## src/rtl/pc_sched_if.sv

```systemverilog
// Scheduler-side bundle between next-PC logic, the OS control path and the program counter.
interface pc_sched_if #(
  parameter int ADDR_W   = 32,
  parameter int NUM_PROC = 4,
  parameter int PID_W    = 2,
  parameter int CNT_W    = 32
);
  logic [ADDR_W-1:0]   pc_next;
  logic                stall;
  logic                step;
  logic                dispatch;
  logic [PID_W-1:0]    dispatch_pid;
  logic                end_process;
  logic                set_quantum;
  logic [CNT_W-1:0]    quantum_in;

  logic [ADDR_W-1:0]   pc_out;
  logic                user_mode;
  logic [PID_W-1:0]    cur_pid;
  logic                preempt;
  logic [NUM_PROC-1:0] done_mask;
  logic [CNT_W-1:0]    instr_count;

  modport master (
    output pc_next, stall, step, dispatch, dispatch_pid, end_process, set_quantum, quantum_in,
    input  pc_out, user_mode, cur_pid, preempt, done_mask, instr_count
  );

  modport slave (
    input  pc_next, stall, step, dispatch, dispatch_pid, end_process, set_quantum, quantum_in,
    output pc_out, user_mode, cur_pid, preempt, done_mask, instr_count
  );
endinterface

```

## src/rtl/pc_sched.sv

```systemverilog
// Program counter with a preemptive round-trip scheduler: OS dispatches a user process,
// which runs for a quantum (or until it ends) and is then returned to the OS.
module pc_sched #(
  parameter int                ADDR_W       = 32,
  parameter int                NUM_PROC     = 4,
  parameter int                PID_W        = 2,
  parameter int                CNT_W        = 32,
  parameter int                BASE_QUANTUM = 82,
  parameter logic [ADDR_W-1:0] OS_ENTRY     = '0,
  parameter logic [ADDR_W-1:0] PROC_STRIDE  = 'h100
) (
  input logic       CLK,
  input logic       reset,
  pc_sched_if.slave bus
);

  typedef enum logic {OS, USER} state_t;

  state_t              state, stateNext;
  logic [ADDR_W-1:0]   pcOut, pcOutNext;
  logic [ADDR_W-1:0]   osRet, osRetNext;
  logic [PID_W-1:0]    curPid, curPidNext;
  logic                preempt, preemptNext;
  logic [NUM_PROC-1:0] doneMask, doneMaskNext;
  logic [CNT_W-1:0]    instrCount, instrCountNext;
  logic [CNT_W-1:0]    quantumReg;
  logic [CNT_W:0]      limit;

  logic [ADDR_W-1:0]   pcTable [NUM_PROC];
  logic                tblWe;
  logic [PID_W-1:0]    tblIdx;
  logic [ADDR_W-1:0]   tblData;

  function automatic logic [CNT_W-1:0] satInc(input logic [CNT_W-1:0] v);
    return (&v) ? v : v + CNT_W'(1);
  endfunction

  function automatic logic [ADDR_W-1:0] startPc(input logic [PID_W-1:0] pid);
    logic [ADDR_W-1:0] slot;
    slot = ADDR_W'(pid) + ADDR_W'(1);
    return slot * PROC_STRIDE;
  endfunction

  // One extra bit so a huge extension can never wrap below the base quantum.
  assign limit = (CNT_W+1)'(BASE_QUANTUM) + {1'b0, quantumReg};

  always_comb begin
    stateNext      = state;
    pcOutNext      = pcOut;
    osRetNext      = osRet;
    curPidNext     = curPid;
    preemptNext    = 1'b0;
    doneMaskNext   = doneMask;
    instrCountNext = instrCount;
    tblWe          = 1'b0;
    tblIdx         = curPid;
    tblData        = bus.pc_next;

    case (state)
      OS: begin
        if (bus.dispatch) begin
          osRetNext                      = bus.pc_next;
          pcOutNext                      = pcTable[bus.dispatch_pid];
          curPidNext                     = bus.dispatch_pid;
          doneMaskNext[bus.dispatch_pid] = 1'b0;
          instrCountNext                 = '0;
          stateNext                      = USER;
        end else begin
          pcOutNext = bus.pc_next;
        end
      end
      USER: begin
        // Stall freezes the process; end/expiry wait for the first unstalled cycle.
        if (bus.stall) begin
          if (bus.step) begin
            pcOutNext      = bus.pc_next;
            instrCountNext = satInc(instrCount);
          end
        end else if (bus.end_process) begin
          doneMaskNext[curPid] = 1'b1;
          tblWe                = 1'b1;
          tblData              = startPc(curPid);
          pcOutNext            = osRet;
          instrCountNext       = '0;
          preemptNext          = 1'b1;
          stateNext            = OS;
        end else if ({1'b0, instrCount} >= limit) begin
          tblWe          = 1'b1;
          pcOutNext      = osRet;
          instrCountNext = '0;
          preemptNext    = 1'b1;
          stateNext      = OS;
        end else begin
          pcOutNext      = bus.pc_next;
          instrCountNext = satInc(instrCount);
        end
      end
    endcase
  end

  always_ff @(posedge CLK) begin
    if (!reset) begin
      state      <= OS;
      pcOut      <= OS_ENTRY;
      osRet      <= OS_ENTRY;
      curPid     <= '0;
      preempt    <= 1'b0;
      doneMask   <= '0;
      instrCount <= '0;
      quantumReg <= '0;
    end else begin
      state      <= stateNext;
      pcOut      <= pcOutNext;
      osRet      <= osRetNext;
      curPid     <= curPidNext;
      preempt    <= preemptNext;
      doneMask   <= doneMaskNext;
      instrCount <= instrCountNext;
      if (bus.set_quantum) quantumReg <= bus.quantum_in;
    end
  end

  always_ff @(posedge CLK) begin
    if (!reset) begin
      for (int i = 0; i < NUM_PROC; i++) pcTable[i] <= startPc(PID_W'(i));
    end else if (tblWe) begin
      pcTable[tblIdx] <= tblData;
    end
  end

  assign bus.pc_out      = pcOut;
  assign bus.user_mode   = (state == USER);
  assign bus.cur_pid     = curPid;
  assign bus.preempt     = preempt;
  assign bus.done_mask   = doneMask;
  assign bus.instr_count = instrCount;

endmodule

```

## src/flat_wrapper.sv

```systemverilog
// flat-port wrapper written by rule: the top's interface ports become plain ports
module pc_sched_flat 
#(
  parameter int                ADDR_W       = 32,
  parameter int                NUM_PROC     = 4,
  parameter int                PID_W        = 2,
  parameter int                CNT_W        = 32,
  parameter int                BASE_QUANTUM = 82,
  parameter logic [ADDR_W-1:0] OS_ENTRY     = '0,
  parameter logic [ADDR_W-1:0] PROC_STRIDE  = 'h100
)
  (CLK, reset, bus_pc_next, bus_stall, bus_step, bus_dispatch, bus_dispatch_pid, bus_end_process, bus_set_quantum, bus_quantum_in, bus_pc_out, bus_user_mode, bus_cur_pid, bus_preempt, bus_done_mask, bus_instr_count);
  pc_sched_if #(.ADDR_W(ADDR_W), .NUM_PROC(NUM_PROC), .PID_W(PID_W), .CNT_W(CNT_W)) bus_i ();
  input logic CLK;
  input logic reset;
  input wire logic [$bits(bus_i.pc_next)-1:0] bus_pc_next;
  input wire logic [$bits(bus_i.stall)-1:0] bus_stall;
  input wire logic [$bits(bus_i.step)-1:0] bus_step;
  input wire logic [$bits(bus_i.dispatch)-1:0] bus_dispatch;
  input wire logic [$bits(bus_i.dispatch_pid)-1:0] bus_dispatch_pid;
  input wire logic [$bits(bus_i.end_process)-1:0] bus_end_process;
  input wire logic [$bits(bus_i.set_quantum)-1:0] bus_set_quantum;
  input wire logic [$bits(bus_i.quantum_in)-1:0] bus_quantum_in;
  output wire logic [$bits(bus_i.pc_out)-1:0] bus_pc_out;
  output wire logic [$bits(bus_i.user_mode)-1:0] bus_user_mode;
  output wire logic [$bits(bus_i.cur_pid)-1:0] bus_cur_pid;
  output wire logic [$bits(bus_i.preempt)-1:0] bus_preempt;
  output wire logic [$bits(bus_i.done_mask)-1:0] bus_done_mask;
  output wire logic [$bits(bus_i.instr_count)-1:0] bus_instr_count;
  assign bus_i.pc_next = bus_pc_next;
  assign bus_i.stall = bus_stall;
  assign bus_i.step = bus_step;
  assign bus_i.dispatch = bus_dispatch;
  assign bus_i.dispatch_pid = bus_dispatch_pid;
  assign bus_i.end_process = bus_end_process;
  assign bus_i.set_quantum = bus_set_quantum;
  assign bus_i.quantum_in = bus_quantum_in;
  assign bus_pc_out = bus_i.pc_out;
  assign bus_user_mode = bus_i.user_mode;
  assign bus_cur_pid = bus_i.cur_pid;
  assign bus_preempt = bus_i.preempt;
  assign bus_done_mask = bus_i.done_mask;
  assign bus_instr_count = bus_i.instr_count;
  pc_sched #(.ADDR_W(ADDR_W), .NUM_PROC(NUM_PROC), .PID_W(PID_W), .CNT_W(CNT_W), .BASE_QUANTUM(BASE_QUANTUM), .OS_ENTRY(OS_ENTRY), .PROC_STRIDE(PROC_STRIDE)) u_core (.CLK(CLK), .reset(reset), .bus(bus_i));
endmodule
```

## config.mk

```make
export PLATFORM = ihp-sg13g2
export DESIGN_NAME = pc_sched_flat
export DESIGN_NICKNAME = d
export VERILOG_FILES = /design/src/rtl/pc_sched_if.sv /design/src/rtl/pc_sched.sv /design/src/flat_wrapper.sv
export SDC_FILE = /design/constraint.sdc
export NUM_CORES = 1
export LEC_CHECK = 0
export BUFFER_PORTS_ARGS = -buffer_cell sg13g2_buf_4
export CORE_ASPECT_RATIO = 1.2
export CORE_MARGIN = 35
export CORE_UTILIZATION = 40
export CTS_BUF_LIST = sg13g2_buf_16
export CTS_CLUSTER_SIZE = 4
export DETAILED_ROUTE_END_ITERATION = 10
export GPL_TIMING_DRIVEN = 1
export SYNTH_ARGS = -nofsm -noshare
export SYNTH_HDL_FRONTEND = slang
export SYNTH_SLANG_ARGS = --single-unit
```

## constraint.sdc

```tcl
create_clock -name CLK -period 4.55 [get_ports CLK]
set_input_delay 0.455 -clock CLK [delete_from_list [all_inputs] [get_ports CLK]]
set_output_delay 0.455 -clock CLK [all_outputs]
set_load 0.1 [all_outputs]
```

==> results of run 1 <==
## registers in the layout, indices dropped and copies added (netlist names)
name	cells
u_core.bus.instr_count	32
u_core.bus.preempt	1
u_core.bus.done_mask	4
u_core.bus.cur_pid	2
u_core.bus.user_mode	1
u_core.osRet	32
u_core.bus.pc_out	32
u_core.pcTable	128
u_core.quantumReg	32
## through the flow
stage                     worst slack [ns]  hold WS, ns  cells
after floorplan                       2.12        0.277   2055
after global placement                1.15        0.285   2156
after detailed placement              1.05        0.289   2156
after CTS                            0.985        0.266   2253
after global routing                 0.616        0.276   2253
final                                0.903        0.293   2253
## cell type report
| class | instances | area [um2] | share of cell area (%) |
|---|---|---|---|
| Multi-Input combinational cell | 1238 | 13800 | 37.4 |
| Timing Repair Buffer | 319 | 3380 | 9.18 |
| Inverter | 71 | 386 | 1.05 |
| Tie cell | 264 | 1920 | 5.21 |
| Sequential cell | 264 | 12900 | 35.2 |
| Clock buffer | 97 | 4400 | 12.0 |
## cells in the final DEF (no fill, tap or decap), types with 5 or more instances in the layout
cell type	count
nand3_1	67
o21ai_1	101
a22oi_1	17
tiehi	264
nand4_1	27
nor2_1	58
buf_4	145
inv_1	71
xnor2_1	13
dfrbpq_1	264
or2_1	14
buf_16	97
nand2b_1	60
mux4_1	32
mux2_1	139
or4_1	7
and2_1	195
nor3_1	61
a21oi_1	143
nand2_1	172
or3_1	6
buf_2	5
and3_1	6
a221oi_1	65
a21o_1	22
nor2b_1	13
buf_1	169
nor4_1	7
## power by group through the flow
stage	logic [uW]	registers, uW	clock network [uW]
6_report	448	3250	4120
5_1_grt	488	3250	4260
4_1_cts	447	3250	4150
3_5_place_dp	444	3270	0
3_3_place_gp	441	3270	0
2_1_floorplan	255	3330	0
## synth_stat cells, drive strengths merged (27+ instances only)
master	count	area share, %
nand2b	60	1.8
inv	71	1.3
buf	218	8.2
a221oi	65	3.2
nor3	62	1.9
o21ai	101	3.1
mux4	32	4.1
nand3	67	2.1
nand2	172	4.2
dfrbpq	264	44
a21oi	145	4.5
and2	195	6.0
nor2	58	1.4
mux2	139	8.5
nand4	27	1.0
## worst min-delay path, delay by kind of cell (launching register included)
family	cells	cell delay, ns
and+or+nand+nor	1	0.03
DFF	1	0.17
AOI/OAI and AO/OA	1	0.05
## per-layer routing
layer   track usage (%)  vias to the layer above
Metal5                0                        -
Metal2             16.8                     6233
Metal4            0.217                        2
Metal1                -                     7060
Metal3             12.4                      385
## kinds of logic after synthesis
kind of cell           after synthesis  synth area share, %
AND/OR/NAND/NOR                    702                 20.9
AO/OA/AOI/OAI                      350                 12.4
buffers and inverters              289                 9.47
flip-flops                         264                 43.8
multiplexers                       171                 12.7
XOR/XNOR                            15                0.738
other                                1               0.0246
## path summary, 6_finish.rpt
| path | depth (start not counted) | to | slack, ns | startpoint |
|---|---|---|---|---|
| worst max-delay path | 14 | u_core.pcTable[1][16] | 0.90 | u_core.quantumReg[15] |
| worst min-delay path | 2 | u_core.osRet[25] | 0.29 | u_core.osRet[25] |
| worst max register to register | 14 | u_core.pcTable[1][16] | 0.90 | u_core.quantumReg[15] |
| worst min register to register | 2 | u_core.osRet[25] | 0.29 | u_core.osRet[25] |
==> flow_metrics.env, run 1 <==
export IMPL_cts_buffers=83
export IMPL_fmax_ghz=0.274
export IMPL_nets=2314
export IMPL_skew_ns=0.0105
export IMPL_grt_pass1_vias=14100
export IMPL_drc_errors=0
export IMPL_finalPower_uw=7820
export IMPL_timing_final_crit_share_pct=80.2
export IMPL_maxUsedRoutingLayer="Metal5"
export IMPL_synth_distinct_cells=35
export IMPL_rsz0062_at_grt="no"
export IMPL_p_int_uw=6450
export IMPL_status="finished, violations left"
export IMPL_place_area_mm2=0.0324
export IMPL_gp_congestion=0.532
export IMPL_power_frac_clock_pct=52.7
export IMPL_metal2_length_um=32700
export IMPL_yosysSeqAreaShare_pct=43.8
export IMPL_metal4_length_um=2240
export IMPL_crit_buf_inv=3
export IMPL_htreeDepth=4
export IMPL_drive_gt1_share_pct=11.2
export IMPL_relSlewSlack_pct=81.5
export IMPL_synthFlopType="dfrbpq_1"
export IMPL_clk_latency_ns=0.32
export IMPL_grt_pass1_wl_um=101000
export IMPL_crit_path_end_kind="register"
export IMPL_gr_total_overflow=0
export IMPL_synthesis_area_mm2=0.0295
export IMPL_cellPowerDensity_mw_per_mm2=213
export IMPL_numPortBuffers=144
export IMPL_cp_slowest_stage_delay_ns=0.38
export IMPL_drv_fanout=1
export IMPL_switching_power_uw=1370
export IMPL_hp_class="reg -> reg"
export IMPL_die_h_um=367
export IMPL_grt_max_degree=17
export IMPL_worst_slew_pin_slew_ns=0.465
export IMPL_cp_top_family="simple AND/OR/NAND/NOR gates"
export IMPL_required_ns=4.74
export IMPL_critPathLaunchType="register"
export IMPL_rows=77
export IMPL_die_w_um=318
export IMPL_critPathKind="reg -> reg"
export IMPL_fin_area_mm2=0.0368
export IMPL_ys_ff_latch=264
export IMPL_p_seq_share_pct=41.5
export IMPL_cts_tree="done"
export IMPL_hpwl_um=51400
export IMPL_initial_core_util_pct=40.9
export IMPL_drt_pass1_iterations=5
export IMPL_period_needed_ns=3.65
export IMPL_cts_hold_buffers=0
export IMPL_violations="max-fanout violations"
export IMPL_max_cap_viol_count=0
export IMPL_p_leak_uw=2.47
export IMPL_wl_metal3_um=31200
export IMPL_netlist_instances=1792
export IMPL_avgSynthCellArea_um2=16.5
export IMPL_root_buffer="buf_16"
export IMPL_cts_setup_buffers=0
export IMPL_drv_slew=0
export IMPL_coreArea_mm2=0.0721
export IMPL_fill_cells=4038
export IMPL_yosys_warnings=1
export IMPL_antenna_found_initial=0
export IMPL_cts_sinks=264
export IMPL_drtIter0Drc=854
export IMPL_pin_count=145
export IMPL_n_tap_cell=0
export IMPL_setup_viol=0
export IMPL_final_setup_tns_ns=0
export IMPL_vias=13700
export IMPL_routed_wl_um=66100
export IMPL_clock_path_buffers=3
export IMPL_slowest_stage="nor4_2"
export IMPL_hold_viol=0
export IMPL_grt_total_usage_pct=7.25
export IMPL_final_antenna_net_count=0
export IMPL_via_per_inst=6.07
export IMPL_routedWlPerCell_um=29.3
export IMPL_num_antenna_cells=0
export IMPL_ir_drop_mv=5.12
export IMPL_die_area_mm2=0.117
export IMPL_power_frac_comb_pct=5.7
export IMPL_path_clk_slew_ns=0.02
export IMPL_post_route_util_pct=51.0
export IMPL_swShare_pct=17.5
export IMPL_area_growth_pct=24.7
export IMPL_crit_chain="nand4_1 -> nor4_2 -> nand3_1 -> a22oi_1 -> nand3_1 -> a221oi_1 -> and3_1 -> o21ai_1 -> o21ai_1 -> buf_2 -> or2_1 -> buf_2 -> buf_1 -> mux2_1"
export IMPL_cp_max_fo=8
export IMPL_worstPathArrival_ns=3.83
export IMPL_cts_resized=0
Note: power is estimated with default switching activity, not from simulation.
==> inputs of run 2 (changes only) <==
Clock period 4.55 ns to 3.5 ns, I/O delays scaled along.
==> run 2 against run 1 <==
The flow still finishes with violations (max-fanout violations). Core utilization grew 0.13 points. Critical path type unchanged. Combinational power grew 30%. Critical path depth is the same. Final area grew 0.25%. Clock-buffer cell count is the same. Fmax grew 13%. First-iteration DRC count shrank 14%. Hold slack lost 0.079 ns. Clock skew grew 0.00069 ns.
==> flow_metrics.env, run 2 (synthesis results as in run 1) <==
export IMPL_power_frac_clock_pct=52.8
export IMPL_rsz0062_at_grt="no"
export IMPL_coreArea_mm2=0.0721
export IMPL_worstPathArrival_ns=3.43
export IMPL_cts_hold_buffers=0
export IMPL_largest_reg_flops=128
export IMPL_nets=2327
export IMPL_crit_path_end_kind="register"
export IMPL_crit_chain="a21oi_1 -> nand2_1 -> buf_1 -> buf_1 -> nand4_1 -> mux2_1 -> nand4_1 -> a221oi_1 -> a21oi_2 -> nor4_2 -> or2_1 -> nand3_1 -> buf_1 -> mux2_1"
export IMPL_final_antenna_net_count=0
export IMPL_swShare_pct=17.6
export IMPL_fin_area_mm2=0.0369
export IMPL_critPathLaunchType="register"
export IMPL_drc_errors=0
export IMPL_drtIter0Drc=731
export IMPL_cp_max_fo=8
export IMPL_ir_drop_mv=5.98
export IMPL_cellPowerDensity_mw_per_mm2=276
export IMPL_cts_buffers=83
export IMPL_cts_sinks=264
export IMPL_worst_slew_pin_slew_ns=0.452
export IMPL_drt_pass1_iterations=4
export IMPL_crit_top_cell="buf_1"
export IMPL_violations="max-fanout violations"
export IMPL_fmax_ghz=0.309
export IMPL_htreeDepth=4
export IMPL_slowest_stage="nand3_1"
export IMPL_grt_pass1_wl_um=101000
export IMPL_r2r_setup_slack_ns=0.26
export IMPL_timing_final_crit_share_pct=92.6
export IMPL_hpwl_um=51300
export IMPL_num_antenna_cells=0
export IMPL_clock_path_buffers=3
export IMPL_die_h_um=367
export IMPL_switching_power_uw=1790
export IMPL_final_setup_tns_ns=0
export IMPL_cts_resized=0
export IMPL_initial_core_util_pct=40.9
export IMPL_placedCellCount=2169
export IMPL_setup_viol=0
export IMPL_gr_total_overflow=0
export IMPL_gp_congestion=0.531
export IMPL_instances_no_fill=2266
export IMPL_grt_max_degree=17
export IMPL_cts_tree="done"
export IMPL_drv_fanout=1
export IMPL_path_clk_slew_ns=0.02
export IMPL_drv_slew=0
export IMPL_critPathKind="reg -> reg"
export IMPL_p_int_uw=8390
export IMPL_regMostFlops="u_core.pcTable"
export IMPL_clk_latency_ns=0.31
export IMPL_relSlewSlack_pct=82.0
export IMPL_hold_viol=0
export IMPL_die_w_um=318
export IMPL_n_tap_cell=0
export IMPL_via_per_inst=6.06
export IMPL_numPortBuffers=144
export IMPL_area_growth_pct=25.0
export IMPL_routed_wl_um=65800
export IMPL_grt_total_usage_pct=7.22
export IMPL_p_seq_share_pct=41.5
export IMPL_post_route_util_pct=51.1
export IMPL_hp_class="in -> reg"
export IMPL_pin_count=145
export IMPL_required_ns=3.69
export IMPL_cts_setup_buffers=0
export IMPL_wl_metal3_um=31500
export IMPL_metal2_length_um=32400
export IMPL_p_leak_uw=2.46
export IMPL_period_needed_ns=3.24
export IMPL_power_frac_comb_pct=5.7
export IMPL_drive_gt1_share_pct=11.1
export IMPL_place_area_mm2=0.0325
export IMPL_die_area_mm2=0.117
export IMPL_root_buffer="buf_16"
export IMPL_status="finished, violations left"
export IMPL_cp_slowest_stage_delay_ns=0.33
export IMPL_metal4_length_um=1830
export IMPL_rows=77
export IMPL_grt_pass1_vias=14100
export IMPL_antenna_found_initial=0
export IMPL_vias=13700
export IMPL_mostFrequentLayoutCells="264 x dfrbpq_1, 264 x tiehi, 195 x and2_1"
export IMPL_max_cap_viol_count=0
export IMPL_skew_ns=0.0111
export IMPL_routedWlPerCell_um=29.0
run 2: cell count changes in the layout (fill, tap and decap cells not counted), sizes merged:
cell  delta
buf     +13
run 2: worst max-delay path, delay by kind of cell (launching register included):
family,cells,cell delay (ns)
compound gates,3,0.55
buf+inv,3,0.59
flops,1,0.27
mux,2,0.39
simple gates,6,1.31
run 2: final timing paths:
path                             start               endpoint  cells after the start
setup reg to reg  u_core.quantumReg[4]  u_core.pcTable[0][29]                     14
hold / removal      bus_quantum_in[22]  u_core.quantumReg[22]                      3
hold reg to reg        u_core.osRet[4]        u_core.osRet[4]                      2
setup / recovery  u_core.quantumReg[4]  u_core.pcTable[0][29]                     14
run 2: metal layers:
layer,global-route usage [%],part of all wire [%],vias up
Metal3,12.4,48,318
Metal2,16.8,49,6318
Metal4,0.0570,2.8,2
Metal5,0,0.040,-
Metal1,-,-,7087
run 2: per-stage QoR:
| stage | hold slack, ns | total power (uW) | setup WS [ns] |
|---|---|---|---|
| after floorplan | 0.277 | 4660 | 1.07 |
| final | 0.214 | 10200 | 0.260 |
| after detailed placement | 0.287 | 4830 | 0.354 |
| after global routing | 0.169 | 10400 | 0.00972 |
| after global placement | 0.285 | 4820 | 0.388 |
| after CTS | 0.158 | 10200 | 0.316 |
run 2: cell type report:
| class | count | area (um2) |
|---|---|---|
| Timing Repair Buffer | 332 | 3470 |
| Inverter | 71 | 386 |
| Multi-Input combinational cell | 1238 | 13800 |
| Clock buffer | 97 | 4400 |
| Sequential cell | 264 | 12900 |
| Tie cell | 264 | 1920 |
| Fill cell | 4059 | 35200 |
run 2: power groups by stage:
stage	logic, uW	clock network [uW]	registers [uW]
2_1_floorplan	331	0	4330
3_3_place_gp	573	0	4250
3_5_place_dp	577	0	4250
4_1_cts	580	5390	4220
5_1_grt	635	5540	4230
6_report	583	5380	4220
==> inputs of run 3 (changes only) <==
Settings changed: CORE_MARGIN 35 to not set, CORE_UTILIZATION 40 to 50, PLACE_DENSITY set to 0.7.
==> run 3 against run 2 <==
The flow still finishes with violations (max-fanout violations). Global-route usage rose by 3.3 points. Core utilization increased by 12 points. Critical path depth fell by 1. Combinational power hardly changed. Hold slack got worse by 0.0054 ns. Highest routed layer unchanged.
==> flow_metrics.env, run 3 (synthesis results as in run 1) <==
export IMPL_path_clk_slew_ns=0.02
export IMPL_seqCellArea_mm2=0.0129
export IMPL_worst_slew_pin_slew_ns=0.474
export IMPL_cp_max_fo=8
export IMPL_ir_drop_mv=4.82
export IMPL_grt_use_metal4_pct=0.532
export IMPL_pin_count=145
export IMPL_timing_final_crit_share_pct=91.4
export IMPL_drv_fanout=1
export IMPL_grt_pass1_wl_um=96400
export IMPL_max_cap_viol_count=0
export IMPL_cts_sinks=264
export IMPL_p_seq_share_pct=41.6
export IMPL_hp_class="in -> reg"
export IMPL_dp_slack_ns=0.357
export IMPL_fin_area_mm2=0.0368
export IMPL_final_antenna_net_count=0
export IMPL_required_ns=3.69
export IMPL_regMostFlops="u_core.pcTable"
export IMPL_drtIter0Drc=970
export IMPL_num_antenna_cells=0
export IMPL_post_route_util_pct=62.9
export IMPL_rsz0062_at_grt="no"
export IMPL_clock_path_buffers=3
export IMPL_p_leak_uw=1.64
export IMPL_htreeDepth=4
export IMPL_antenna_found_initial=0
export IMPL_timing_rr_start="u_core.quantumReg[14]"
export IMPL_root_buffer="buf_16"
export IMPL_grt_use_metal3_pct=14.9
export IMPL_drc_errors=0
export IMPL_critPathLaunchType="register"
export IMPL_hold_viol=0
export IMPL_grt_total_usage_pct=10.6
export IMPL_crit_path_end_kind="register"
export IMPL_swShare_pct=17.4
export IMPL_drt_pass1_iterations=5
export IMPL_grtUsagemetal2_pct=28.2
export IMPL_die_h_um=301
export IMPL_finalPower_uw=10200
export IMPL_clk_latency_ns=0.32
export IMPL_drv_slew=0
export IMPL_grt_pass1_vias=14000
export IMPL_place_area_mm2=0.0324
export IMPL_worstPathArrival_ns=3.39
export IMPL_skew_ns=0.0124
export IMPL_fill_cells=2867
export IMPL_routed_wl_um=62300
export IMPL_drive_gt1_share_pct=11.2
export IMPL_routedWlPerCell_um=27.6
export IMPL_critPathKind="reg -> reg"
export IMPL_cts_tree="done"
export IMPL_crit_start="u_core.quantumReg[14]"
export IMPL_switching_power_uw=1770
export IMPL_vias=14000
export IMPL_status="finished, violations left"
export IMPL_setup_slack_ns=0.302
export IMPL_cellPowerDensity_mw_per_mm2=276
export IMPL_die_area_mm2=0.0773
export IMPL_die_w_um=257
export IMPL_largest_reg_flops=128
export IMPL_multi_input_area_mm2=0.0138
export IMPL_n_tap_cell=0
export IMPL_cts_setup_buffers=0
export IMPL_area_growth_pct=24.9
export IMPL_numPortBuffers=144
export IMPL_p_int_uw=8390
export IMPL_power_frac_clock_pct=52.7
export IMPL_violations="max-fanout violations"
export IMPL_worstHoldStart="bus_quantum_in[31]"
export IMPL_top_usage_layer="Metal2"
export IMPL_via_per_inst=6.19
export IMPL_relSlewSlack_pct=81.1
export IMPL_initial_core_util_pct=50.4
export IMPL_period_needed_ns=3.20
export IMPL_rows=70
export IMPL_hpwl_um=47600
export IMPL_nets=2322
export IMPL_final_setup_tns_ns=0
export IMPL_grt_max_degree=17
export IMPL_coreArea_mm2=0.0586
export IMPL_gr_total_overflow=0
export IMPL_fmax_ghz=0.313
export IMPL_setup_viol=0
export IMPL_gp_congestion=0.477
export IMPL_power_frac_comb_pct=5.7
export IMPL_mostFrequentLayoutCells="264 x dfrbpq_1, 264 x tiehi, 195 x and2_1"
export IMPL_cts_resized=0
export IMPL_cts_hold_buffers=0
export IMPL_cts_buffers=83
-- run 3: cell types whose count changed in the layout (fill, tap and decap cells not counted), sizes merged --
| cell | previous run | this run |
|---|---|---|
| buf | 429 | 424 |
-- run 3: final timing paths --
path / endpoint / slack, ns / cells after the start
max: u_core.pcTable[0][24] / 0.30 / 13
min: u_core.quantumReg[31] / 0.21 / 3
max reg2reg: u_core.pcTable[0][24] / 0.30 / 13
min reg2reg: u_core.osRet[21] / 0.29 / 2
-- run 3: layout make-up --
cell class	count	share of cell area (%)
clock buffer	97	11.9
sequential	264	35.1
inverter	71	1.05
multi-input combinational	1238	37.4
timing repair buffer	327	9.32
tie	264	5.20
-- run 3: per-layer routing --
layer,vias to the layer above,wire [um]
Metal5,-,6
Metal4,2,3450
Metal3,500,24800
Metal2,6408,34000
Metal1,7091,-
-- run 3: worst max-delay path: stages, from the launching register on --
cell      delay, ns
dfrbpq_1       0.25
nand4_1        0.30
nor4_2         0.36
buf_1          0.24
nand3_1        0.14
nand3b_1       0.11
nand4_1        0.14
a221oi_1       0.14
a21oi_2        0.10
nor4_2         0.23
or2_1          0.25
nand3_1        0.36
buf_1          0.28
mux2_1         0.18
-- run 3: metrics by stage --
step                hold WS, ns  instances
detailed placement        0.290       2164
finish                    0.208       2261
global route              0.163       2261
CTS                       0.165       2261
global placement          0.284       2164
floorplan                 0.277       2055
-- run 3: power groups by stage --
stage,sequential (uW),combinational (uW),clock (uW)
CTS,4220,577,5380
floorplan,4330,331,0
global route,4230,630,5520
finish,4230,581,5350
global placement,4250,567,0
detailed placement,4250,573,0
